This design was run with modified .lib files in place of the original ASAP7 PDK's. Gate delays, capacitances and power were changed (see the excerpt below), so these are not the results of the original ASAP7. The PDK's .lef, .gds and wire RC files are unchanged.

## config.mk

```make
export PLATFORM = asap7
export DESIGN_NAME = uart_line_buffer_flat
export DESIGN_NICKNAME = d
export VERILOG_FILES = /design/src/rtl/uart_line_buffer_pkg.sv /design/src/rtl/uart_line_buffer_if.sv /design/src/rtl/uart_line_buffer_tx_seq.sv /design/src/rtl/uart_line_buffer.sv /design/src/flat_wrapper.sv
export SDC_FILE = /design/constraint.sdc
export NUM_CORES = 1
export LEC_CHECK = 0
export ABC_CLOCK_PERIOD_IN_PS = 1160
export BUFFER_PORTS_ARGS = -buffer_cell BUFx2_ASAP7_75t_R
export CAP_MARGIN = 20
export CELL_PAD_IN_SITES_DETAIL_PLACEMENT = 0
export CELL_PAD_IN_SITES_GLOBAL_PLACEMENT = 1
export CORE_UTILIZATION = 49
export CORNER = TC
export CTS_CLUSTER_SIZE = 24
export DETAILED_ROUTE_END_ITERATION = 10
export PLACE_DENSITY = 0.87
export SYNTH_ARGS = -nofsm -noshare
export SYNTH_HDL_FRONTEND = slang
export SYNTH_HIERARCHICAL = 1
export SYNTH_MINIMUM_KEEP_SIZE = 0
export SYNTH_SLANG_ARGS = --single-unit
export TC_NLDM_LIB_FILES = /design/modified/asap7sc7p5t_AO_RVT_TT_nldm_211120.lib /design/modified/asap7sc7p5t_INVBUF_RVT_TT_nldm_220122.lib /design/modified/asap7sc7p5t_OA_RVT_TT_nldm_211120.lib /design/modified/asap7sc7p5t_SIMPLE_RVT_TT_nldm_211120.lib /design/modified/asap7sc7p5t_SEQ_RVT_TT_nldm_220123.lib
```

## constraint.sdc

```tcl
# times in ps, capacitances in fF
create_clock -name CLK -period 1160 [get_ports CLK]
set_input_delay 232 -clock CLK [delete_from_list [all_inputs] [get_ports CLK]]
set_output_delay 232 -clock CLK [all_outputs]
set_load 10 [all_outputs]
```

## src/rtl/uart_line_buffer_pkg.sv

```systemverilog
// Shared state encodings, character constants and the small transmit-queue record
// used by the line buffer and its transmit sequencer.
package uart_line_buffer_pkg;

  typedef enum logic [2:0] {
    ST_IDLE,
    ST_STORE,
    ST_TX,
    ST_TX_WAIT,
    ST_RD_REQ,
    ST_RD_DATA
  } state_e;

  localparam logic [7:0] CH_CR  = 8'h0D;
  localparam logic [7:0] CH_LF  = 8'h0A;
  localparam logic [7:0] CH_BS  = 8'h08;
  localparam logic [7:0] CH_SP  = 8'h20;
  localparam logic [7:0] CH_BEL = 8'h07;
  localparam logic [7:0] CH_NUL = 8'h00;

  // Up to three bytes to send; dat[0] goes out first.
  typedef struct packed {
    logic [1:0]      cnt;
    logic [2:0][7:0] dat;
  } txq_t;

  function automatic txq_t txq(input logic [1:0] n, input logic [7:0] b0,
                               input logic [7:0] b1, input logic [7:0] b2);
    txq_t r;
    r.cnt = n;
    r.dat = {b2, b1, b0};
    return r;
  endfunction

endpackage

```

## src/rtl/uart_line_buffer_if.sv

```systemverilog
// Bundle of the uart, bram and status signals around the line buffer.
// master = the line buffer, slave = the surrounding top level / uart / bram.
interface uart_line_buffer_if #(parameter int ADDR_WIDTH = 8);
  logic                  rx_valid;
  logic [7:0]            rx_byte;
  logic                  tx_busy;
  logic                  transmit;
  logic [7:0]            tx_byte;
  logic                  mem_cs_n;
  logic                  mem_wr_n;
  logic                  mem_rd_n;
  logic [ADDR_WIDTH-1:0] mem_addr;
  logic [7:0]            mem_wdata;
  logic [7:0]            mem_rdata;
  logic [ADDR_WIDTH:0]   count;
  logic                  full;
  logic                  empty;
  logic                  overflow;
  logic                  overrun;
  logic                  flag_clr;
  logic                  busy;

  modport master (
    input  rx_valid, rx_byte, tx_busy, mem_rdata, flag_clr,
    output transmit, tx_byte, mem_cs_n, mem_wr_n, mem_rd_n, mem_addr, mem_wdata,
           count, full, empty, overflow, overrun, busy
  );

  modport slave (
    output rx_valid, rx_byte, tx_busy, mem_rdata, flag_clr,
    input  transmit, tx_byte, mem_cs_n, mem_wr_n, mem_rd_n, mem_addr, mem_wdata,
           count, full, empty, overflow, overrun, busy
  );
endinterface

```

## src/rtl/uart_line_buffer_tx_seq.sv

```systemverilog
// Three-byte transmit queue feeding the uart: one-cycle transmit strobe per byte,
// waits for the uart busy flag to rise and fall before sending the next byte.
module uart_line_buffer_tx_seq
  import uart_line_buffer_pkg::*;
(
  input  logic       clk_i,
  input  logic       rst_ni,
  input  logic       load_i,
  input  txq_t       load_dat_i,
  input  logic       tx_busy_i,
  output logic       transmit_o,
  output logic [7:0] tx_byte_o,
  output logic       idle_o
);

  state_e     state_q;
  txq_t       q_q;
  logic       first_q;
  logic       transmit_q;
  logic [7:0] tx_byte_q;

  always_ff @(posedge clk_i or negedge rst_ni) begin
    if (!rst_ni) begin
      state_q    <= ST_IDLE;
      q_q        <= '0;
      first_q    <= 1'b0;
      transmit_q <= 1'b0;
      tx_byte_q  <= 8'h00;
    end else begin
      transmit_q <= 1'b0;
      case (state_q)
        ST_IDLE: begin
          if (load_i && load_dat_i.cnt != 2'd0) begin
            q_q     <= load_dat_i;
            state_q <= ST_TX;
          end
        end
        ST_TX: begin
          if (!tx_busy_i) begin
            transmit_q <= 1'b1;
            tx_byte_q  <= q_q.dat[0];
            first_q    <= 1'b1;
            state_q    <= ST_TX_WAIT;
          end
        end
        ST_TX_WAIT: begin
          // The uart raises its busy flag one cycle after the strobe, so skip that cycle.
          if (first_q) begin
            first_q <= 1'b0;
          end else if (!tx_busy_i) begin
            q_q.dat <= {CH_NUL, q_q.dat[2:1]};
            q_q.cnt <= q_q.cnt - 2'd1;
            state_q <= (q_q.cnt > 2'd1) ? ST_TX : ST_IDLE;
          end
        end
        default: state_q <= ST_IDLE;
      endcase
    end
  end

  assign transmit_o = transmit_q;
  assign tx_byte_o  = tx_byte_q;
  assign idle_o     = (state_q == ST_IDLE);

endmodule

```

## src/rtl/uart_line_buffer.sv

```systemverilog
// Line-editing ring buffer between the uart and a bram: echo with CR->CRLF, backspace
// and BEL, replay of one stored line on REPLAY_CHAR. Write strobe 1 cycle after rx_valid.
module uart_line_buffer
  import uart_line_buffer_pkg::*;
#(
  parameter int         ADDR_WIDTH  = 8,
  parameter logic [7:0] REPLAY_CHAR = 8'h60,
  parameter bit         ECHO_EN     = 1'b1
) (
  input  logic                CLK,
  input  logic                reset_n,
  uart_line_buffer_if.master  bus
);

  localparam int            PW    = ADDR_WIDTH + 1;
  localparam logic [PW-1:0] DEPTH = {1'b1, {ADDR_WIDTH{1'b0}}};
  localparam logic [PW-1:0] ONE   = PW'(1);

  state_e                state_q, ret_q;
  logic [PW-1:0]         wr_ptr_q, rd_ptr_q, line_len_q, count_q;
  logic                  full_q, empty_q, overflow_q, overrun_q;
  logic                  mem_cs_n_q, mem_wr_n_q, mem_rd_n_q;
  logic [ADDR_WIDTH-1:0] mem_addr_q;
  logic [7:0]            mem_wdata_q;

  logic [PW-1:0] cnt, cnt_rd;
  logic          is_full, is_empty;
  logic          q_load, seq_idle;
  txq_t          q_new;

  // Decisions use the live pointer difference; the registered copies lag a cycle.
  assign cnt      = wr_ptr_q - rd_ptr_q;
  assign cnt_rd   = cnt - ONE;
  assign is_full  = (cnt == DEPTH);
  assign is_empty = (cnt == '0);

  always_comb begin
    q_load = 1'b0;
    q_new  = txq(2'd1, CH_BEL, CH_NUL, CH_NUL);
    if (state_q == ST_IDLE && bus.rx_valid) begin
      q_load = 1'b1;
      if (bus.rx_byte == CH_CR) begin
        if (!is_full) q_new = txq(2'd2, CH_CR, CH_LF, CH_NUL);
      end else if (bus.rx_byte == CH_BS) begin
        if (line_len_q != '0) q_new = txq(2'd3, CH_BS, CH_SP, CH_BS);
      end else if (bus.rx_byte == REPLAY_CHAR) begin
        if (!is_empty) q_load = 1'b0;
      end else if (!is_full) begin
        q_load = ECHO_EN;
        q_new  = txq(2'd1, bus.rx_byte, CH_NUL, CH_NUL);
      end
    end else if (state_q == ST_RD_DATA) begin
      q_load = 1'b1;
      q_new  = (bus.mem_rdata == CH_NUL) ? txq(2'd2, CH_CR, CH_LF, CH_NUL)
                                         : txq(2'd1, bus.mem_rdata, CH_NUL, CH_NUL);
    end
  end

  always_ff @(posedge CLK or negedge reset_n) begin
    if (!reset_n) begin
      state_q     <= ST_IDLE;
      ret_q       <= ST_IDLE;
      wr_ptr_q    <= '0;
      rd_ptr_q    <= '0;
      line_len_q  <= '0;
      count_q     <= '0;
      full_q      <= 1'b0;
      empty_q     <= 1'b1;
      overflow_q  <= 1'b0;
      overrun_q   <= 1'b0;
      mem_cs_n_q  <= 1'b1;
      mem_wr_n_q  <= 1'b1;
      mem_rd_n_q  <= 1'b1;
      mem_addr_q  <= '0;
      mem_wdata_q <= 8'h00;
    end else begin
      mem_cs_n_q <= 1'b1;
      mem_wr_n_q <= 1'b1;
      mem_rd_n_q <= 1'b1;
      count_q    <= cnt;
      full_q     <= is_full;
      empty_q    <= is_empty;
      if (bus.flag_clr) begin
        overflow_q <= 1'b0;
        overrun_q  <= 1'b0;
      end
      if (bus.rx_valid && state_q != ST_IDLE) overrun_q <= 1'b1;

      case (state_q)
        ST_IDLE: begin
          if (bus.rx_valid) begin
            ret_q   <= ST_IDLE;
            state_q <= ST_TX;
            if (bus.rx_byte == CH_BS) begin
              if (line_len_q != '0) begin
                wr_ptr_q   <= wr_ptr_q - ONE;
                line_len_q <= line_len_q - ONE;
              end
            end else if (bus.rx_byte == REPLAY_CHAR) begin
              if (!is_empty) begin
                state_q    <= ST_RD_REQ;
                mem_cs_n_q <= 1'b0;
                mem_rd_n_q <= 1'b0;
                mem_addr_q <= rd_ptr_q[ADDR_WIDTH-1:0];
              end
            end else if (is_full) begin
              overflow_q <= 1'b1;
            end else begin
              state_q     <= ST_STORE;
              mem_cs_n_q  <= 1'b0;
              mem_wr_n_q  <= 1'b0;
              mem_addr_q  <= wr_ptr_q[ADDR_WIDTH-1:0];
              mem_wdata_q <= (bus.rx_byte == CH_CR) ? CH_NUL : bus.rx_byte;
              line_len_q  <= (bus.rx_byte == CH_CR) ? '0 : line_len_q + ONE;
            end
          end
        end
        ST_STORE: begin
          wr_ptr_q <= wr_ptr_q + ONE;
          state_q  <= seq_idle ? ST_IDLE : ST_TX;
        end
        ST_TX: begin
          if (seq_idle) begin
            state_q <= ret_q;
            if (ret_q == ST_RD_REQ) begin
              mem_cs_n_q <= 1'b0;
              mem_rd_n_q <= 1'b0;
              mem_addr_q <= rd_ptr_q[ADDR_WIDTH-1:0];
            end
          end
        end
        ST_RD_REQ: state_q <= ST_RD_DATA;
        ST_RD_DATA: begin
          rd_ptr_q <= rd_ptr_q + ONE;
          // Reading into an unterminated line shortens what backspace may erase.
          if (line_len_q > cnt_rd) line_len_q <= cnt_rd;
          ret_q   <= (bus.mem_rdata != CH_NUL && cnt_rd != '0) ? ST_RD_REQ : ST_IDLE;
          state_q <= ST_TX;
        end
        default: state_q <= ST_IDLE;
      endcase
    end
  end

  uart_line_buffer_tx_seq u_tx_seq (
    .clk_i      (CLK),
    .rst_ni     (reset_n),
    .load_i     (q_load),
    .load_dat_i (q_new),
    .tx_busy_i  (bus.tx_busy),
    .transmit_o (bus.transmit),
    .tx_byte_o  (bus.tx_byte),
    .idle_o     (seq_idle)
  );

  assign bus.mem_cs_n  = mem_cs_n_q;
  assign bus.mem_wr_n  = mem_wr_n_q;
  assign bus.mem_rd_n  = mem_rd_n_q;
  assign bus.mem_addr  = mem_addr_q;
  assign bus.mem_wdata = mem_wdata_q;
  assign bus.count     = count_q;
  assign bus.full      = full_q;
  assign bus.empty     = empty_q;
  assign bus.overflow  = overflow_q;
  assign bus.overrun   = overrun_q;
  assign bus.busy      = (state_q != ST_IDLE);

endmodule
```

## src/flat_wrapper.sv

```systemverilog
// flat-port wrapper written by rule: the top's interface ports become plain ports
module uart_line_buffer_flat import uart_line_buffer_pkg::*;
#(
  parameter int         ADDR_WIDTH  = 8,
  parameter logic [7:0] REPLAY_CHAR = 8'h60,
  parameter bit         ECHO_EN     = 1'b1
)
  (CLK, reset_n, bus_rx_valid, bus_rx_byte, bus_tx_busy, bus_mem_rdata, bus_flag_clr, bus_transmit, bus_tx_byte, bus_mem_cs_n, bus_mem_wr_n, bus_mem_rd_n, bus_mem_addr, bus_mem_wdata, bus_count, bus_full, bus_empty, bus_overflow, bus_overrun, bus_busy);
  uart_line_buffer_if #(.ADDR_WIDTH(ADDR_WIDTH)) bus_i ();
  input  logic CLK;
  input  logic reset_n;
  input wire logic [$bits(bus_i.rx_valid)-1:0] bus_rx_valid;
  input wire logic [$bits(bus_i.rx_byte)-1:0] bus_rx_byte;
  input wire logic [$bits(bus_i.tx_busy)-1:0] bus_tx_busy;
  input wire logic [$bits(bus_i.mem_rdata)-1:0] bus_mem_rdata;
  input wire logic [$bits(bus_i.flag_clr)-1:0] bus_flag_clr;
  output wire logic [$bits(bus_i.transmit)-1:0] bus_transmit;
  output wire logic [$bits(bus_i.tx_byte)-1:0] bus_tx_byte;
  output wire logic [$bits(bus_i.mem_cs_n)-1:0] bus_mem_cs_n;
  output wire logic [$bits(bus_i.mem_wr_n)-1:0] bus_mem_wr_n;
  output wire logic [$bits(bus_i.mem_rd_n)-1:0] bus_mem_rd_n;
  output wire logic [$bits(bus_i.mem_addr)-1:0] bus_mem_addr;
  output wire logic [$bits(bus_i.mem_wdata)-1:0] bus_mem_wdata;
  output wire logic [$bits(bus_i.count)-1:0] bus_count;
  output wire logic [$bits(bus_i.full)-1:0] bus_full;
  output wire logic [$bits(bus_i.empty)-1:0] bus_empty;
  output wire logic [$bits(bus_i.overflow)-1:0] bus_overflow;
  output wire logic [$bits(bus_i.overrun)-1:0] bus_overrun;
  output wire logic [$bits(bus_i.busy)-1:0] bus_busy;
  assign bus_i.rx_valid = bus_rx_valid;
  assign bus_i.rx_byte = bus_rx_byte;
  assign bus_i.tx_busy = bus_tx_busy;
  assign bus_i.mem_rdata = bus_mem_rdata;
  assign bus_i.flag_clr = bus_flag_clr;
  assign bus_transmit = bus_i.transmit;
  assign bus_tx_byte = bus_i.tx_byte;
  assign bus_mem_cs_n = bus_i.mem_cs_n;
  assign bus_mem_wr_n = bus_i.mem_wr_n;
  assign bus_mem_rd_n = bus_i.mem_rd_n;
  assign bus_mem_addr = bus_i.mem_addr;
  assign bus_mem_wdata = bus_i.mem_wdata;
  assign bus_count = bus_i.count;
  assign bus_full = bus_i.full;
  assign bus_empty = bus_i.empty;
  assign bus_overflow = bus_i.overflow;
  assign bus_overrun = bus_i.overrun;
  assign bus_busy = bus_i.busy;
  uart_line_buffer #(.ADDR_WIDTH(ADDR_WIDTH), .REPLAY_CHAR(REPLAY_CHAR), .ECHO_EN(ECHO_EN)) u_core (.CLK(CLK), .reset_n(reset_n), .bus(bus_i));
endmodule
```

## asap7_excerpts/config.mk

```make
# Excerpt of asap7/config.mk
# The design's config.mk overrides what is set with ?=.
export DONT_USE_CELLS          = *x1p*_ASAP7* *xp*_ASAP7*
export DONT_USE_CELLS          += SDF* ICG*
export PLACE_DENSITY ?= 0.60
export MIN_ROUTING_LAYER       ?= M2
export MIN_CLK_ROUTING_LAYER   ?= M4
export MAX_ROUTING_LAYER       ?= M7
```

## asap7_excerpts/tech.lef

```lef
# Excerpt of asap7/lef/asap7_tech_1x_201209.lef
LAYER M2
  TYPE ROUTING ;
  DIRECTION HORIZONTAL ;
  WIDTH 0.018 ;
  PITCH 0.045 0.036 ;
END M2
LAYER M3
  TYPE ROUTING ;
  DIRECTION VERTICAL ;
  PITCH 0.036 ;
  WIDTH 0.018 ;
END M3
LAYER M4
  TYPE ROUTING ;
  DIRECTION HORIZONTAL ;
  PITCH 0.048 ;
  WIDTH 0.024 ;
END M4
LAYER M5
  TYPE ROUTING ;
  DIRECTION VERTICAL ;
  PITCH 0.048 ;
  WIDTH 0.024 ;
END M5
LAYER M6
  TYPE ROUTING ;
  DIRECTION HORIZONTAL ;
  PITCH 0.064 ;
  WIDTH 0.032 ;
END M6
LAYER M7
  TYPE ROUTING ;
  DIRECTION VERTICAL ;
  PITCH 0.064 ;
  WIDTH 0.032 ;
  TYPE ROUTING ;
  DIRECTION VERTICAL ;
END M7
# Excerpt of asap7/lef/asap7sc7p5t_28_R_1x_220121a.lef
SITE asap7sc7p5t
  CLASS CORE ;
  SIZE 0.054 BY 0.270 ;
END asap7sc7p5t
```

## asap7_excerpts/setRC.tcl

```tcl
# Excerpt of asap7/setRC.tcl
# kohm/um and fF/um, for estimates until the routed wires are extracted.
set_layer_rc -layer M2 -resistance 4.62311E-02 -capacitance 1.84542E-01
set_layer_rc -layer M3 -resistance 3.63251E-02 -capacitance 1.53955E-01
set_layer_rc -layer M4 -resistance 2.03083E-02 -capacitance 1.89434E-01
set_layer_rc -layer M5 -resistance 1.93005E-02 -capacitance 1.71593E-01
set_layer_rc -layer M6 -resistance 1.18619E-02 -capacitance 1.76146E-01
set_layer_rc -layer M7 -resistance 1.25311E-02 -capacitance 1.47030E-01
set_wire_rc -signal -resistance 3.23151E-02 -capacitance 1.73323E-01
set_wire_rc -clock -resistance 5.13971E-02 -capacitance 1.44549E-01
```

## asap7_excerpts/modified/cells.lib

```liberty
/* modified .lib: these are not the original PDK's values */
/* An excerpt, not the whole library; the values are the modified ones that the flow read. Cells:
   for some kinds of gate, the type with the most total area after synthesis (run 1). Some cells of
   the worst setup path after layout (run 1) are included. Delay tables are given for some arcs of
   that path, cut to the rows and columns near its slews and loads. Where several tables fit an
   arc's edges, the slowest sets its delay; tables that set no delay on this path are left out.
   Further tables are examples, with their first few index points only. Units and nominal
   conditions, the same in each file, are given once. Everything else is left out. */
/* /design/modified/asap7sc7p5t_AO_RVT_TT_nldm_211120.lib (modified) */
library (asap7sc7p5t_AO_RVT_TT_nldm_211120) {
  delay_model : table_lookup;
  capacitive_load_unit (1,ff);
  leakage_power_unit : "1pW";
  time_unit : "1ps";
  voltage_unit : "1V";
  nom_voltage : 0.7;
  lu_table_template (delay_template_7x7_x1) {
    variable_1 : input_net_transition;
    variable_2 : total_output_net_capacitance;
  }
  power_lut_template (power_template_7x7_x1) {
    variable_1 : input_transition_time;
    variable_2 : total_output_net_capacitance;
  }
  cell (AO21x1_ASAP7_75t_R) {
    area : 0.08748;
    leakage_power () {
      value : 149.24;
    }
    pin (Y) {
      direction : output;
      function : "(A1 * A2) + (B)";
      internal_power () {
        related_pin : "B";
        when : "(!A1 * !A2)";
        rise_power (power_template_7x7_x1) {
          index_1 ("5, 10");
          index_2 ("0.72, 1.44");
          values ( \
            "0.131394, 0.136664", \
            "0.125986, 0.130958" \
          );
        }
      }
    }
    pin (A1) {
      direction : input;
      capacitance : 0.66167;
    }
    pin (A2) {
      direction : input;
      capacitance : 0.678324;
    }
    pin (B) {
      direction : input;
      capacitance : 0.679177;
    }
  }
  cell (AOI21x1_ASAP7_75t_R) {
    area : 0.11664;
    pin (Y) {
      direction : output;
      function : "(!A1 * !B) + (!A2 * !B)";
      timing () {
        related_pin : "B";
        timing_sense : negative_unate;
        timing_type : combinational;
        when : "(A1 * !A2)";
        cell_rise (delay_template_7x7_x1) {
          index_1 ("10, 20, 40");
          index_2 ("0.72, 1.44, 2.88");
          values ( \
            "11.8716, 14.8472, 20.6159", \
            "15.0294, 18.1023, 23.8049", \
            "19.3617, 23.5252, 30.3878" \
          );
        }
      }
    }
    pin (A1) {
      direction : input;
      capacitance : 1.3239;
    }
    pin (A2) {
      direction : input;
      capacitance : 1.14631;
    }
    pin (B) {
      direction : input;
      capacitance : 1.3499;
    }
  }
}
/* /design/modified/asap7sc7p5t_INVBUF_RVT_TT_nldm_220122.lib (modified) */
library (asap7sc7p5t_INVBUF_RVT_TT_nldm_211120) {
  lu_table_template (delay_template_7x7_x1) {
    variable_1 : input_net_transition;
    variable_2 : total_output_net_capacitance;
  }
  cell (BUFx2_ASAP7_75t_R) {
    area : 0.0729;
    leakage_power () {
      value : 245.567;
    }
    pin (Y) {
      direction : output;
      function : "A";
      timing () {
        related_pin : "A";
        timing_sense : positive_unate;
        timing_type : combinational;
        cell_rise (delay_template_7x7_x1) {
          index_1 ("5, 10, 20");
          index_2 ("1.44, 2.88, 5.76");
          values ( \
            "20.5669, 24.5936, 31.8498", \
            "22.7258, 26.668, 34.0571", \
            "26.6492, 30.618, 37.8421" \
          );
        }
      }
    }
    pin (A) {
      direction : input;
      capacitance : 0.512908;
    }
  }
  cell (INVx1_ASAP7_75t_R) {
    area : 0.04374;
    leakage_power () {
      value : 107.433;
    }
    pin (Y) {
      direction : output;
      function : "!A";
      timing () {
        related_pin : "A";
        timing_sense : negative_unate;
        timing_type : combinational;
        cell_fall (delay_template_7x7_x1) {
          index_1 ("40, 80");
          index_2 ("2.88, 5.76");
          values ( \
            "47.9372, 68.3456", \
            "64.7334, 91.9279" \
          );
        }
      }
    }
    pin (A) {
      direction : input;
      capacitance : 0.68812;
    }
  }
}
/* /design/modified/asap7sc7p5t_OA_RVT_TT_nldm_211120.lib (modified) */
library (asap7sc7p5t_OA_RVT_TT_nldm_211120) {
  lu_table_template (delay_template_7x7_x1) {
    variable_1 : input_net_transition;
    variable_2 : total_output_net_capacitance;
  }
  cell (OA211x2_ASAP7_75t_R) {
    area : 0.11664;
    leakage_power () {
      value : 217.071;
    }
    pin (Y) {
      direction : output;
      function : "(A1 * B * C) + (A2 * B * C)";
      timing () {
        related_pin : "C";
        timing_sense : positive_unate;
        timing_type : combinational;
        when : "(A1 * A2 * B)";
        cell_fall (delay_template_7x7_x1) {
          index_1 ("20, 40, 80, 160");
          index_2 ("1.44, 2.88");
          values ( \
            "71.1558, 78.041", \
            "84.1181, 90.9931", \
            "108.314, 115.301", \
            "146.183, 153.951" \
          );
        }
      }
    }
    pin (A1) {
      direction : input;
      capacitance : 0.488092;
    }
    pin (A2) {
      direction : input;
      capacitance : 0.516908;
    }
    pin (B) {
      direction : input;
      capacitance : 0.393812;
    }
    pin (C) {
      direction : input;
      capacitance : 0.404454;
    }
  }
}
/* /design/modified/asap7sc7p5t_SIMPLE_RVT_TT_nldm_211120.lib (modified) */
library (asap7sc7p5t_SIMPLE_RVT_TT_nldm_211120) {
  lu_table_template (delay_template_7x7_x1) {
    variable_1 : input_net_transition;
    variable_2 : total_output_net_capacitance;
  }
  power_lut_template (power_template_7x7_x1) {
    variable_1 : input_transition_time;
    variable_2 : total_output_net_capacitance;
  }
  cell (AND2x2_ASAP7_75t_R) {
    area : 0.08748;
    leakage_power () {
      value : 236.662;
    }
    pin (Y) {
      direction : output;
      function : "(A * B)";
      timing () {
        related_pin : "A";
        timing_sense : positive_unate;
        timing_type : combinational;
        cell_fall (delay_template_7x7_x1) {
          index_1 ("40, 80");
          index_2 ("1.44, 2.88, 5.76");
          values ( \
            "48.0903, 52.8925, 60.8859", \
            "63.0144, 68.171, 76.5572" \
          );
        }
      }
    }
    pin (A) {
      direction : input;
      capacitance : 0.686323;
    }
    pin (B) {
      direction : input;
      capacitance : 0.747377;
    }
  }
  cell (FAx1_ASAP7_75t_R) {
    area : 0.20412;
    leakage_power () {
      value : 267.358;
    }
    pin (CON) {
      direction : output;
      function : "(!A * !B) + (!A * !CI) + (!B * !CI)";
      timing () {
        related_pin : "CI";
        timing_sense : negative_unate;
        timing_type : combinational;
        when : "(!A * B)";
        cell_rise (delay_template_7x7_x1) {
          index_1 ("10, 20");
          index_2 ("1.44, 2.88, 5.76");
          values ( \
            "25.8776, 37.3081, 60.1437", \
            "28.9828, 40.3977, 63.193" \
          );
        }
      }
    }
    pin (SN) {
      direction : output;
      function : "(A * B * !CI) + (A * !B * CI) + (!A * B * CI) + (!A * !B * !CI)";
    }
    pin (A) {
      direction : input;
      capacitance : 1.73561;
    }
    pin (B) {
      direction : input;
      capacitance : 1.89687;
    }
    pin (CI) {
      direction : input;
      capacitance : 1.41974;
    }
  }
  cell (NAND2x1_ASAP7_75t_R) {
    area : 0.08748;
    leakage_power () {
      value : 115.869;
    }
    pin (Y) {
      direction : output;
      function : "(!A) + (!B)";
      timing () {
        related_pin : "A";
        timing_sense : negative_unate;
        timing_type : combinational;
        cell_fall (delay_template_7x7_x1) {
          index_1 ("20, 40, 80, 160");
          index_2 ("0.72, 1.44, 2.88, 5.76");
          values ( \
            "12.764, 15.7691, 21.1052, 31.0379", \
            "15.8669, 19.5709, 25.8085, 36.8129", \
            "19.5422, 24.6155, 32.5982, 45.8152", \
            "22.9127, 30.105, 41.3041, 58.7326" \
          );
        }
      }
      internal_power () {
        related_pin : "B";
        rise_power (power_template_7x7_x1) {
          index_1 ("5, 10");
          index_2 ("0.72, 1.44");
          values ( \
            "0.288904, 0.300396", \
            "0.277538, 0.286542" \
          );
        }
      }
    }
    pin (A) {
      direction : input;
      capacitance : 1.21793;
    }
    pin (B) {
      direction : input;
      capacitance : 1.21811;
    }
  }
  cell (NOR2x1_ASAP7_75t_R) {
    area : 0.08748;
    leakage_power () {
      value : 192.848;
    }
    pin (Y) {
      direction : output;
      function : "(!A * !B)";
    }
    pin (A) {
      direction : input;
      capacitance : 1.17159;
    }
    pin (B) {
      direction : input;
      capacitance : 1.1901;
    }
  }
  cell (NOR2x2_ASAP7_75t_R) {
    area : 0.1458;
    pin (Y) {
      direction : output;
      function : "(!A * !B)";
      timing () {
        related_pin : "B";
        timing_sense : negative_unate;
        timing_type : combinational;
        cell_rise (delay_template_7x7_x1) {
          index_1 ("80, 160");
          index_2 ("5.76, 11.52");
          values ( \
            "50.9696, 72.3378", \
            "66.1629, 95.0935" \
          );
        }
      }
    }
    pin (A) {
      direction : input;
      capacitance : 2.25902;
    }
    pin (B) {
      direction : input;
      capacitance : 2.39947;
    }
  }
  cell (OR3x1_ASAP7_75t_R) {
    area : 0.08748;
    leakage_power () {
      value : 116.568;
    }
    pin (Y) {
      direction : output;
      function : "(A) + (B) + (C)";
      timing () {
        related_pin : "C";
        timing_sense : positive_unate;
        timing_type : combinational;
        cell_fall (delay_template_7x7_x1) {
          index_1 ("5, 10, 20");
          index_2 ("5.76, 11.52");
          values ( \
            "77.8651, 109.021", \
            "79.6801, 110.87", \
            "83.0907, 114.281" \
          );
        }
      }
    }
    pin (A) {
      direction : input;
      capacitance : 0.609254;
    }
    pin (B) {
      direction : input;
      capacitance : 0.569654;
    }
    pin (C) {
      direction : input;
      capacitance : 0.569948;
    }
  }
  cell (TIEHIx1_ASAP7_75t_R) {
    area : 0.04374;
    leakage_power () {
      value : 1.54323;
    }
    pin (H) {
      direction : output;
      function : "1";
    }
  }
  cell (XNOR2x2_ASAP7_75t_R) {
    area : 0.16038;
    leakage_power () {
      value : 439.959;
    }
    pin (Y) {
      direction : output;
      function : "(A * B) + (!A * !B)";
      timing () {
        related_pin : "B";
        timing_sense : negative_unate;
        timing_type : combinational;
        when : "!A";
        cell_fall (delay_template_7x7_x1) {
          index_1 ("20, 40, 80");
          index_2 ("1.44, 2.88");
          values ( \
            "39.003, 42.7207", \
            "43.005, 46.7178", \
            "48.7469, 52.4329" \
          );
        }
      }
    }
    pin (A) {
      direction : input;
      capacitance : 1.245;
    }
    pin (B) {
      direction : input;
      capacitance : 1.20365;
    }
  }
}
/* /design/modified/asap7sc7p5t_SEQ_RVT_TT_nldm_220123.lib (modified) */
library (asap7sc7p5t_SEQ_RVT_TT_nldm_220123) {
  lu_table_template (delay_template_7x7) {
    variable_1 : input_net_transition;
    variable_2 : total_output_net_capacitance;
  }
  power_lut_template (passive_power_template_7x1) {
    variable_1 : input_transition_time;
  }
  cell (DFFASRHQNx1_ASAP7_75t_R) {
    area : 0.37908;
    leakage_power () {
      value : 530.941;
    }
    pin (QN) {
      direction : output;
      function : "IQN";
      timing () {
        related_pin : "CLK";
        timing_sense : non_unate;
        timing_type : rising_edge;
        cell_rise (delay_template_7x7) {
          index_1 ("20, 40");
          index_2 ("2.88, 5.76, 11.52");
          values ( \
            "82.0099, 98.5105, 126.94", \
            "88.5316, 105.037, 133.438" \
          );
        }
      }
    }
    pin (CLK) {
      direction : input;
      capacitance : 0.541592;
      internal_power () {
        when : "(!D * !RESETN * !SETN * !QN)";
        rise_power (passive_power_template_7x1) {
          index_1 ("5, 10, 20");
          values ( \
            "0.264344, 0.261467, 0.256636" \
          );
        }
      }
    }
    pin (D) {
      direction : input;
      capacitance : 0.657164;
    }
    pin (RESETN) {
      direction : input;
      capacitance : 0.865554;
    }
    pin (SETN) {
      direction : input;
      capacitance : 1.26296;
    }
    ff (IQN,IQNN) {
      clear : "!SETN";
      clocked_on : "CLK";
      next_state : "!D";
      preset : "!RESETN";
    }
  }
}
```

Results with the modified .lib:
Use of the excerpt's cells after synthesis (run 1)
{ "synth_cells_by_type": {"columns": ["lib_cell", "count", "total_area_um2"], "rows": [
  ["DFFASRHQNx1", 101, 38.287],
  ["AO21x1", 61, 5.336],
  ["NAND2x1", 52, 4.549],
  ["INVx1", 99, 4.330],
  ["XNOR2x2", 24, 3.849],
  ["AND2x2", 39, 3.412],
  ["OA211x2", 28, 3.266],
  ["AOI21x1", 20, 2.333],
  ["BUFx2", 29, 2.114],
  ["OR3x1", 22, 1.925],
  ["FAx1", 5, 1.021],
  ["NOR2x1", 9, 0.787],
  ["NOR2x2", 1, 0.146],
  ["TIEHIx1", 2, 0.087],
  ["types not in the excerpt (38)", 231, 27.950],
  ["all cells", 723, 99.392]
]} }

Worst setup path after layout (run 1), arc by arc
Loads are pin plus wire capacitance. Wire resistance can move a delay away from a plain table lookup.
{ "layout_launch": {"kind": "flip-flop to flip-flop", "launch_clk_at_ps": 83.3} }
{ "layout_arcs": {"columns": ["lib_cell", "pins", "edge_in_out", "wire_delay_in_ps", "in_slew_ps", "fanout", "load_fF", "arc_delay_ps", "t_out_ps"], "rows": [
  ["DFFASRHQNx1", "CLK to QN", "rise to rise", 0.0, 39.4, 6, 5.63, 103.8, 187.1],
  ["INVx1", "A to Y", "rise to fall", 0.6, 74.6, 4, 2.94, 62.9, 250.6],
  ["AND2x2", "A to Y", "fall to fall", 0.1, 72.0, 1, 1.52, 60.3, 311.0],
  ["FAx1", "CI to CON", "fall to rise", 0.1, 18.9, 2, 1.98, 32.9, 344.0],
  ["XNOR2x2", "B to Y", "rise to fall", 0.1, 68.5, 1, 1.18, 46.4, 390.4],
  ["XNOR2x2", "B to Y", "fall to rise", 0.1, 13.7, 5, 4.86, 38.8, 429.4],
  ["NAND2x1", "A to Y", "rise to fall", 0.3, 30.0, 2, 1.11, 16.1, 445.8],
  ["OR3x1", "C to Y", "fall to fall", 0.1, 20.0, 6, 7.38, 91.2, 537.1],
  ["NOR2x2", "B to Y", "fall to rise", 1.2, 95.5, 7, 6.44, 56.3, 594.6],
  ["AND5x2", "E to Y", "rise to rise", 0.7, 72.5, 7, 6.18, 90.1, 685.4],
  ["AND2x2", "B to Y", "rise to rise", 0.8, 57.4, 3, 2.11, 50.7, 737.0],
  ["OA33x2", "B3 to Y", "rise to rise", 0.1, 24.1, 6, 4.88, 64.7, 801.8],
  ["NAND2x1", "A to Y", "rise to fall", 0.4, 52.1, 4, 2.66, 26.7, 828.8],
  ["OA21x2", "A2 to Y", "fall to fall", 0.2, 38.6, 3, 3.50, 65.0, 894.0],
  ["AO32x2", "B1 to Y", "fall to fall", 0.4, 33.0, 25, 17.26, 73.8, 968.2],
  ["OA211x2", "C to Y", "fall to fall", 3.5, 73.9, 1, 1.51, 104.9, 1076.6],
  ["AOI21x1", "B to Y", "fall to rise", 0.1, 29.1, 1, 0.82, 17.5, 1094.3]
]} }
{ "layout_path_end": {"arrival_ps": 1094.3, "t_required_ps": 1222.7, "slack_ps": 128.4} }

Results with the modified .lib:
==> metrics.md, run 1 <==
| Metric | Value |
|---|---|
| Maximum vdd drop | 0.00153 V |
| Die height | 16.2 microns |
| Share of layout cells above drive strength 1 | 0.316 |
| Die Wd | 16.2 microns |
| Crit path max fanout | 25 |
| Final instance area | between 100 and 150 sq um |
| Vias in the first global route | 6106 |
| H-tree depth | 3 |
| Mapped Cells | 723 |
| Max-cap violations | 0 |
| CP Launch Type | flop |
| Most frequent cells in the layout | DFFASRHQNx1 (101), TIEHIx1 (101), INVx1 (99), BUFx2 (61), AO21x1 (61) |
| DR DRC count | 0 |
| Fin cells | ~1000 |
| LEAKAGE | 122 nW |
| Power density over cell area | roughly 6700 nW/um^2 |
| Clock Tree Buf Depth | 2 |
| Routability cong. | 0.582 |
| Synth warnings | 34 |
| DP Area | 108 sq um |
| Post-DR wirelength/cell | roughly 1.9 microns |
| Hold Path Class | reg -> reg |
| WP data required | 1223 ps |
| Initial Utilization | 0.498 |
| Placed Cells | 957 |
| Final hold vios | 0 |
| CTS Buf Count | 9 |
| Gr ovfl total | 0 |
| Fmax | ~970 MHz |
| Sw Pwr | 0.345 mW |
| Drt initial violations | roughly 250 |
| DP HPWL | 1410 microns |
| Cell row count | 52 |
| RSZ-0062 raised after global routing | false |
| First-pass GRT wire length | 3000 microns |
| Clk pwr share | 0.087 |
| Insertion delay to the later sink of the worst-skew pair | between 80 and 90 ps |
| Worst clock skew | 6.62 ps |
| ANT nets after route | 0 |
| Ports | between 60 and 70 |
| Worst R2R Setup Slack | 128 ps |
| Final setup viols | 0 |
| Post_cts resized | 0 |
| N_diodes | 0 |
| Flip-flop and latch count after synthesis | 101 |
| Minimum clock period | 1032 ps |
| GR Util All Layers | 0.0868 |
| Area growth, synth to finish | 11.2% |
| Core area | 199 sq um |
| Clk root buf | BUFx4 |
| Worst slew margin | 0.372 |
| TNS Setup | 0 ps |
| Arr. time, crit path | 1094 ps |
| Critical Setup Path Class | reg -> reg |
| Sequential share of power | 0.278 |
| Top_reg_cell synth | DFFASRHQNx1 |
| # port buffers | 62 |
| Hold Buf Count CTS | 0 |
| Fraction of registers with async set/reset | 1.00 |
| TritonCTS sink count | about 100 |
| Sequential element share of the synthesized area | 0.385 |
| Largest net degree at the start of global routing | 57 |
| Outcome | complete, no violations |
| Share of total power in combinational logic | 0.635 |
| Avg Cell Area, Syn | between 0.1 and 0.15 sq um |
| CTS tree | built |
| DIE AREA | ~260 sq um |
| Worst-path clk slew | around 43 ps |
| Int Power | 0.396 mW |
| Yosys cell types | 52 |
| Final #Nets | 890 |
| Switching part of the total | 0.465 |
| Syn Std Cell Area | 99.4 sq um |
| Setup Fix Bufs, Post-CTS | 0 |
| Tightest Pin Transition | between 200 and 250 ps |
| Via density | 7.17 |
| Crit end category | flop |
| Slew Viols, Final | 0 |
| Total Wirelength | 1880 microns |
| Vias | 6979 |
| DRT Pass-1 Iters | 4 |
| Crit share post-route | 0.889 |
==> critical path, cell delays in order, from the launching register on <==
cell,delay [ps]
DFFASRHQNx1,104
INVx1,63
AND2x2,60
FAx1,33
XNOR2x2,46
XNOR2x2,39
NAND2x1,16
OR3x1,91
NOR2x2,56
AND5x2,90
AND2x2,51
OA33x2,65
NAND2x1,27
OA21x2,65
AO32x2,74
OA211x2,105
AOI21x1,17
==> logic make-up (layout without fill, tap and decap cells) <==
logic type	after synthesis	count (layout)	synth area share
and+or+nand+nor	209	209	0.195
other	3	113	0.00132
AOI/OAI and AO/OA	214	214	0.259
buffers and inverters	157	193	0.0951
DFF	101	101	0.385
xor gates and xnor gates	32	32	0.0516
adders and majority gates	7	7	0.0129
==> final cells by class <==
type                       count  area (sq um)
clock inverter                 7          1.57
fill                        1103          88.9
clock buffer                   9         0.919
timing repair buffer          67          5.04
tap                          104          3.03
tie                          113          4.94
inverter                     110          5.18
sequential                   101          38.3
multi-input combinational    462          51.5
==> final timing paths <==
| kind | start | endpoint | cells past startpoint |
|---|---|---|---|
| setup / recovery | u_core/rd_ptr_q[0] | u_core/u_tx_seq/q_q[7] | 16 |
| hold / removal | u_core/u_tx_seq/q_q[11] | u_core/u_tx_seq/q_q[11] | 1 |
| setup reg to reg | u_core/rd_ptr_q[0] | u_core/u_tx_seq/q_q[7] | 16 |
| hold reg to reg | u_core/u_tx_seq/q_q[11] | u_core/u_tx_seq/q_q[11] | 1 |
| max in group asynchronous | reset_n | u_core/bus.empty | 2 |
| min in group asynchronous | reset_n | u_core/u_tx_seq/q_q[18] | 1 |
==> routing by layer <==
layer  track usage  wire length, microns  vias up
M1               -                     -     2646
M2           0.224                   770     3904
M3           0.159                   880      383
M4          0.0184                   173       46
M5          0.0259                    50        0
M6               0                     0        0
M7               0                     0        -
==> cell usage after synthesis (5+ instances only) <==
cell / instances / share of area
AND2x2: 39 / 0.034
AND3x1: 34 / 0.030
AND4x1: 9 / 0.0092
AO21x1: 61 / 0.054
AO221x1: 9 / 0.013
AO22x1: 8 / 0.011
AO32x1: 8 / 0.0094
AOI211x1: 8 / 0.014
AOI21x1: 20 / 0.023
BUFx2: 29 / 0.021
BUFx3: 10 / 0.0088
BUFx6f: 7 / 0.010
DFFASRHQNx1: 101 / 0.39
FAx1: 5 / 0.010
INVx1: 99 / 0.044
INVx2: 6 / 0.0035
NAND2x1: 52 / 0.046
NOR2x1: 9 / 0.0079
OA211x2: 28 / 0.033
OA21x2: 30 / 0.031
OA22x2: 9 / 0.013
OA31x2: 5 / 0.011
OAI21x1: 5 / 0.0059
OR2x2: 18 / 0.016
OR3x1: 22 / 0.019
OR4x1: 16 / 0.016
OR5x1: 5 / 0.0059
XNOR2x2: 24 / 0.039
XOR2x2: 8 / 0.013
==> stage by stage <==
stage               hold slack [ps]  worst slack, ps  power (mW)   util
floorplan                      65.5              254       0.641      -
global placement               68.1              153       0.677  0.542
detailed placement             68.9              138       0.679  0.542
CTS                            66.9              132       0.742  0.554
global route                   70.7             97.6       0.765  0.554
finish                         66.8              128       0.741  0.554
==> power groups by stage <==
stage | combinational [mW] | sequential, mW | clock, mW
2_1_floorplan | 0.457 | 0.184 | 0
3_3_place_gp | 0.467 | 0.209 | 0
3_5_place_dp | 0.470 | 0.210 | 0
4_1_cts | 0.471 | 0.206 | 0.0651
5_1_grt | 0.488 | 0.209 | 0.0685
6_report | 0.471 | 0.206 | 0.0644
==> registers in the layout (all words and copies together) (netlist names) <==
name and cells:
u_core/u_tx_seq/q_q 26, u_core/bus.count 9, u_core/line_len_q 9, u_core/rd_ptr_q 9, u_core/wr_ptr_q 9, u_core/bus.mem_addr 8
u_core/bus.mem_wdata 8, u_core/u_tx_seq/tx_byte_o 8, u_core/state_q 3, u_core/u_tx_seq/state_q 2, u_core/bus.empty 1, u_core/bus.full 1
u_core/bus.mem_cs_n 1, u_core/bus.mem_rd_n 1, u_core/bus.mem_wr_n 1, u_core/bus.overflow 1, u_core/bus.overrun 1, u_core/ret_q 1
u_core/u_tx_seq/first_q 1, u_core/u_tx_seq/transmit_o 1
Power figures use the tool's default switching activity.
==> run 2: changes to the inputs <==
Settings changed: ABC_CLOCK_PERIOD_IN_PS 1160 to 1330, CORE_UTILIZATION 49 to 35, PLACE_DENSITY 0.87 to 0.68.
Clock period 1160 ps to 1330 ps, I/O delays scaled along.
Results with the modified .lib:
==> metrics.md, run 2 (synthesis gave the netlist of run 1 again) <==
| Metric | Value |
|---|---|
| Cell row count | 62 (+19%) |
| Worst-path clk slew | 47 ps (+4 ps) |
| Routed wl M4 | 142 microns (-18%) |
| Vias | 6886 (-1.3%) |
| Area growth, synth to finish | 12.3% |
| ANT nets after route | 0 (unchanged) |
| Core area | 281 sq um (+41%) |
| Crit share post-route | 0.779 (-0.110) |
| Most frequent cells in the layout | DFFASRHQNx1 (101), TIEHIx1 (101), INVx1 (99), BUFx2 (61), AO21x1 (61) |
| Insertion delay to the later sink of the worst-skew pair | 89 ps (+3 ps) |
| Post_cts resized | 0 (unchanged) |
| Via density | 6.92 (-3.5%) |
| Largest net degree at the start of global routing | 73 (+28%) |
| Top reg by flops | u_core/u_tx_seq/q_q |
| Hold Path Class | reg -> reg |
| Ports | 63 (unchanged) |
| Crit path max fanout | 25 (unchanged) |
| Initial Utilization | 0.354 (-0.145) |
| Die height | 18.9 microns (+16%) |
| Worst path bufs/invs | 1 (unchanged) |
| Fmax | 965 MHz (-0.45%) |
| Max-cap violations | 0 (unchanged) |
| Max reg flops | 26 (unchanged) |
| DRT M2 WL | 916 microns (+19%) |
| Power density over cell area | 5850 nW/um^2 (-13%) |
| Final #Nets | 892 (+0.22%) |
| WP data required | 1395 ps (+172 ps) |
| Critical-path cell list | INVx1 -> AND2x2 -> FAx1 -> XNOR2x2 -> XNOR2x2 -> NAND2x1 -> OR3x1 -> NOR2x2 -> AND5x2 -> AND2x2 -> OA33x2 -> NAND2x1 -> OA21x2 -> AO32x2 -> OA211x2 -> AOI21x1 |
| Fillers | 1481 (+34%) |
| First-pass GRT wire length | 3290 microns (+9.6%) |
| Final Power | 0.653 mW (-12%) |
| Post-DR wirelength/cell | 2.07 microns (+7.3%) |
| Tightest Pin Transition | 231 ps (+29.5 ps) |
| TNS Setup | 0 ps (unchanged) |
| CTS tree | built |
| Total Wirelength | 2060 microns (+9.7%) |
| Worst clock skew | 9.34 ps (+2.72 ps) |
| Slew Viols, Final | 0 (unchanged) |
| Final setup viols | 0 (unchanged) |
| Routability cong. | 0.559 (-4.0%) |
| Share of layout cells above drive strength 1 | 0.318 (+0.00157) |
| Crit-path leading delay family | simple AND/OR/NAND/NOR gates |
| DIE AREA | 355 sq um (+35%) |
| DP HPWL | 1540 microns (+9.4%) |
| CP max stage cell | DFFASRHQNx1 |
| Vias in the first global route | 6219 (+1.9%) |
| Final hold vios | 0 (unchanged) |
| H-tree depth | 3 (unchanged) |
| DRT Pass-1 Iters | 4 (unchanged) |
| WL M3 | 968 microns (+10%) |
| Setup Fix Bufs, Post-CTS | 0 (unchanged) |
| CP Launch Type | flop |
| Hold Buf Count CTS | 0 (unchanged) |
| Maximum vdd drop | 0.00168 V (+9.7%) |
| GR Util All Layers | 0.0709 (-0.0159) |
| Die Wd | 18.9 microns (+16%) |
| Critical Setup Path Class | reg -> reg |
| # port buffers | 62 (unchanged) |
| DR DRC count | 0 (unchanged) |
| Worst path max stage delay | 105 ps (about the same) |
| Outcome | complete, no violations |
| Crit end category | flop |
| LEAKAGE | 124 nW (+2.1%) |
| Minimum clock period | 1036 ps (+4.66 ps) |
| Gr ovfl total | 0 (unchanged) |
| Arr. time, crit path | 1101 ps (+7 ps) |
| CTS Buf Count | 9 (unchanged) |
| Drt initial violations | 214 (-15%) |
| Clock Tree Buf Depth | 2 (unchanged) |
| N_diodes | 0 (unchanged) |
| RSZ-0062 raised after global routing | false |
| Worst slew margin | 0.280 (-0.0923) |
| Clk root buf | BUFx4 |
| TritonCTS sink count | 101 (unchanged) |
run 2: area by class of cell:
cell class	count	area [sq um]	area share
Clock buffer	9	0.919	0.00823
Sequential cell	101	38.3	0.343
Tap cell	124	3.62	0.0324
Timing Repair Buffer	69	5.48	0.0491
Multi-Input combinational cell	462	51.5	0.462
Inverter	110	5.18	0.0464
Clock inverter	7	1.63	0.0146
Tie cell	113	4.94	0.0443
run 2: through the flow:
step	cell area [sq um]	std cells	hold WS [ps]	worst slack, ps	utilization
2_1_floorplan	104	833	65.5	424	-
3_3_place_gp	109	977	68.2	289	0.386
5_1_grt	112	995	68.2	253	0.397
6_report	112	995	66.1	294	0.397
4_1_cts	112	995	66.3	293	0.397
3_5_place_dp	109	979	68.3	301	0.388
run 2: final timing paths:
path,endpoint,start,cells past startpoint,slack (ps)
max,u_core/u_tx_seq/q_q[3],u_core/rd_ptr_q[0],16,294
max in group asynchronous,u_core/bus.mem_rd_n,reset_n,2,980
min in group asynchronous,u_core/line_len_q[6],reset_n,1,187
min,u_core/u_tx_seq/q_q[9],u_core/u_tx_seq/q_q[9],1,66
max reg2reg,u_core/u_tx_seq/q_q[3],u_core/rd_ptr_q[0],16,294
min reg2reg,u_core/u_tx_seq/q_q[9],u_core/u_tx_seq/q_q[9],1,66
run 2: layer usage:
metal | GRT usage | part of all wire | vias up
M7 | 0 | 0 | -
M6 | 0 | 0 | 0
M5 | 0.0142 | 0.015 | 0
M4 | 0.0174 | 0.069 | 21
M3 | 0.134 | 0.47 | 259
M2 | 0.182 | 0.45 | 3955
M1 | - | - | 2651
run 2: worst reg2reg max path, stage by stage (launching register included):
cell	delay, ps
DFFASRHQNx1	105
INVx1	60
AND2x2	59
FAx1	34
XNOR2x2	47
XNOR2x2	39
NAND2x1	17
OR3x1	92
NOR2x2	58
AND5x2	92
AND2x2	52
OA33x2	65
NAND2x1	28
OA21x2	66
AO32x2	74
OA211x2	108
AOI21x1	17
run 2: report_power, final:
part | leakage, nW | internal (mW) | total, mW | switching [mW]
clock | 4.49 | 0.0182 | 0.0599 | 0.0417
combinational | 87.4 | 0.193 | 0.414 | 0.221
sequential | 32.5 | 0.137 | 0.179 | 0.0418
total | 124 | 0.349 | 0.653 | 0.304
==> run 3: changes to the inputs <==
Settings changed: ABC_AREA set to 1, ABC_CLOCK_PERIOD_IN_PS 1330 to 970.
Clock period 1330 ps to 970 ps, I/O delays scaled along.
Results with the modified .lib:
==> metrics.md, run 3 <==
| Metric | Value |
|---|---|
| Outcome | complete, no violations |
| Cell row count | 63 (+1.6%) |
| Most frequent cells in the layout | INVx1 (126), DFFASRHQNx1 (101), TIEHIx1 (101), AO21x1 (92), AOI21x1 (90) |
| Worst path bufs/invs | 6 (+5) |
| Power density over cell area | 9220 nW/um^2 (+58%) |
| Post-DR wirelength/cell | 1.81 microns (-12%) |
| Setup Fix Bufs, Post-CTS | 0 (unchanged) |
| Fillers | 1578 (+6.5%) |
| Max-cap violations | 0 (unchanged) |
| Fmax | 1100 MHz (+14%) |
| Most common cell in the synthesized netlist | INVx1 |
| Adder-cell share of the synthesized area | 0.0110 (-0.00192) |
| DP HPWL | 1530 microns (-0.99%) |
| Worst slew margin | 0.227 (-0.0521) |
| DP Area | 115 sq um (+5.6%) |
| Total Wirelength | 1960 microns (-4.7%) |
| DR DRC count | 0 (unchanged) |
| Insertion delay to the later sink of the worst-skew pair | 89 ps (about the same) |
| Flip-flop and latch count after synthesis | 101 (unchanged) |
| Tightest Pin Transition | 247 ps (+16.7 ps) |
| RSZ-0062 raised after global routing | false |
| Vias in the first global route | 6203 (-0.26%) |
| N_diodes | 0 (unchanged) |
| CP max stage cell | DFFASRHQNx1 |
| LEAKAGE | 126 nW (+1.4%) |
| Critical Setup Path Class | reg -> reg |
| Fraction of registers with async set/reset | 1.00 (unchanged) |
| Core area | 294 sq um (+4.6%) |
| Largest net degree at the start of global routing | 62 (-15%) |
| CTS Buf Count | 9 (unchanged) |
| Via density | 6.29 (-9.1%) |
| Die height | 19.3 microns (+2.4%) |
| Final setup viols | 0 (unchanged) |
| WP data required | 1035 ps (-360 ps) |
| DIE AREA | 373 sq um (+4.9%) |
| Yosys top cell area share | 0.365 (-0.0200) |
| Critical-path cell list | INVx3 -> NAND2x1 -> INVx1 -> FAx1 -> NAND2x1 -> AOI21x1 -> XOR2x2 -> AOI211x1 -> INVx2 -> AOI211x1 -> NAND2x2 -> NOR2x2 -> OR3x1 -> NAND2x1 -> INVx2 -> INVx1 -> NAND2x1 -> AOI21x1 -> AOI211x1 -> BUFx6f -> AOI21x1 |
| Clock Tree Buf Depth | 2 (unchanged) |
| TritonCTS sink count | 101 (unchanged) |
| Worst R2R Setup Slack | 63 ps (-231 ps) |
| Post_cts resized | 0 (unchanged) |
| Final hold vios | 0 (unchanged) |
| Hold Path Class | reg -> reg |
| CTS tree | built |
| Initial Utilization | 0.357 (+0.00315) |
| Largest family of logic cells by synthesized area | compound AO/OA/AOI/OAI gates |
| Minimum clock period | 907 ps (-129 ps) |
| Final #Nets | 977 (+9.5%) |
| Mapped Cells | 795 (+10%) |
| TNS Setup | 0 ps (unchanged) |
| Yosys cell types | 44 (-15%) |
| Cell taking the most area after synthesis | DFFASRHQNx1 |
| Top_reg_cell synth | DFFASRHQNx1 |
| ANT nets after route | 0 (unchanged) |
| H-tree depth | 3 (unchanged) |
| Sequential element share of the synthesized area | 0.365 (-0.0200) |
| Register Area | 38.3 sq um (unchanged) |
| Arr. time, crit path | 972 ps (-129 ps) |
| Gr ovfl total | 0 (unchanged) |
| Worst-path clk slew | 47 ps (about the same) |
| Max reg flops | 26 (unchanged) |
| DRT Pass-1 Iters | 2 (-2) |
| Crit-path leading delay family | simple AND/OR/NAND/NOR gates |
| Syn Std Cell Area | 105 sq um (+5.5%) |
| Ranking of synthesized cells by area | DFFASRHQNx1 (37%), AOI21x1 (10%), AO21x1 (7.7%) |
| Cell mode on critical path | NAND2x1 |
| Drt initial violations | 107 (-50%) |
| Area occupied by multi-input gates | 55.9 sq um (+8.5%) |
| Simple-gate share of the synthesized area | 0.195 (about the same) |
| Compound-gate portion of the synthesized area | 0.252 (-0.00637) |
| Crit end category | flop |
| Most common cell after layout, fill and taps aside | INVx1 |
| # port buffers | 62 (unchanged) |
| Routability cong. | 0.536 (-4.0%) |
| Share of layout cells above drive strength 1 | 0.207 (-0.111) |
| First-pass GRT wire length | 3160 microns (-3.9%) |
| XOR/XNOR Fraction of Synth Area | 0.0750 (+0.0233) |
| Slew Viols, Final | 0 (unchanged) |
| Most frequent cells after synthesis | INVx1 (127), DFFASRHQNx1 (101), AO21x1 (92) |
| Ports | 63 (unchanged) |
| Crit path max fanout | 26 (+4.0%) |
| Maximum vdd drop | 0.00244 V (+45%) |
| Hold Buf Count CTS | 0 (unchanged) |
| Final instance area | 118 sq um (+5.6%) |
| GR Util All Layers | 0.0668 (-0.00410) |
| Crit share post-route | 0.935 (+0.156) |
| CP Launch Type | flop |
| Worst path max stage delay | 100 ps (-5 ps) |
| Vias | 6803 (-1.2%) |
| Clk root buf | BUFx4 |
| Area growth, synth to finish | 12.4% |
| Worst clock skew | 9.56 ps (+0.218 ps) |
| Top reg by flops | u_core/u_tx_seq/q_q |
| Synth warnings | 34 (unchanged) |
| Die Wd | 19.3 microns (+2.4%) |
| Avg Cell Area, Syn | 0.132 sq um (-4.1%) |
## run 3: layout make-up
type,instances,area share
tie cells,113,0.0419
inverters,144,0.0570
clock inverters,6,0.0127
well taps,126,0.0312
multi-input cells,511,0.474
clock buffers,10,0.0105
flip-flops and latches,101,0.325
repair buffers,71,0.0473
## run 3: logic make-up after synthesis
logic type	after synthesis
compound gates	239
xor+xnor	49
flops	101
other cells	3
buf+inv	180
simple gates	217
fa+ha+maj	6
## run 3: path summary, 6_finish.rpt
check / from / end / depth (start not counted)
min: u_core/u_tx_seq/q_q[13] / u_core/u_tx_seq/q_q[5] / 2
min reg2reg: u_core/u_tx_seq/q_q[13] / u_core/u_tx_seq/q_q[5] / 2
min in group asynchronous: reset_n / u_core/bus.mem_wdata[1] / 1
max reg2reg: u_core/rd_ptr_q[0] / u_core/u_tx_seq/q_q[1] / 21
max in group asynchronous: reset_n / u_core/bus.mem_cs_n / 2
max: u_core/rd_ptr_q[0] / u_core/u_tx_seq/q_q[1] / 21
## run 3: worst register-to-register path, stage delays in order, from the launching register on
cell,delay (ps)
DFFASRHQNx1,100
INVx3,48
NAND2x1,35
INVx1,42
FAx1,47
NAND2x1,38
AOI21x1,21
XOR2x2,49
AOI211x1,32
INVx2,36
AOI211x1,29
NAND2x2,36
NOR2x2,33
OR3x1,70
NAND2x1,44
INVx2,43
INVx1,41
NAND2x1,19
AOI21x1,22
AOI211x1,18
BUFx6f,57
AOI21x1,28
## run 3: layer usage
layer / part of all wire / wire, microns / up-vias / track usage
M1: - / - / 2727 / -
M2: 0.42 / 823 / 3823 / 0.156
M3: 0.50 / 987 / 217 / 0.136
M4: 0.054 / 106 / 36 / 0.0178
M5: 0.022 / 44 / 0 / 0.0160
M6: 0 / 0 / 0 / 0
M7: 0 / 0 / - / 0
## run 3: power by group
group | leakage [nW] | switching [mW] | internal, mW
sequential | 32.6 | 0.0491 | 0.191
clock | 5.21 | 0.0557 | 0.0318
combinational | 88.4 | 0.445 | 0.314
## run 3: metrics by stage
| step | hold slack (ps) | util | worst slack [ps] | power [mW] | instances |
|---|---|---|---|---|---|
| global route | 77.6 | 0.401 | 14.0 | 1.13 | 1082 |
| CTS | 75.6 | 0.401 | 44.4 | 1.10 | 1082 |
| global placement | 76.6 | 0.391 | 56.0 | 1.01 | 1065 |
| finish | 73.9 | 0.401 | 62.9 | 1.09 | 1082 |
| detailed placement | 78.0 | 0.392 | 46.5 | 1.01 | 1066 |
| floorplan | 73.1 | - | 57.1 | 0.952 | 905 |
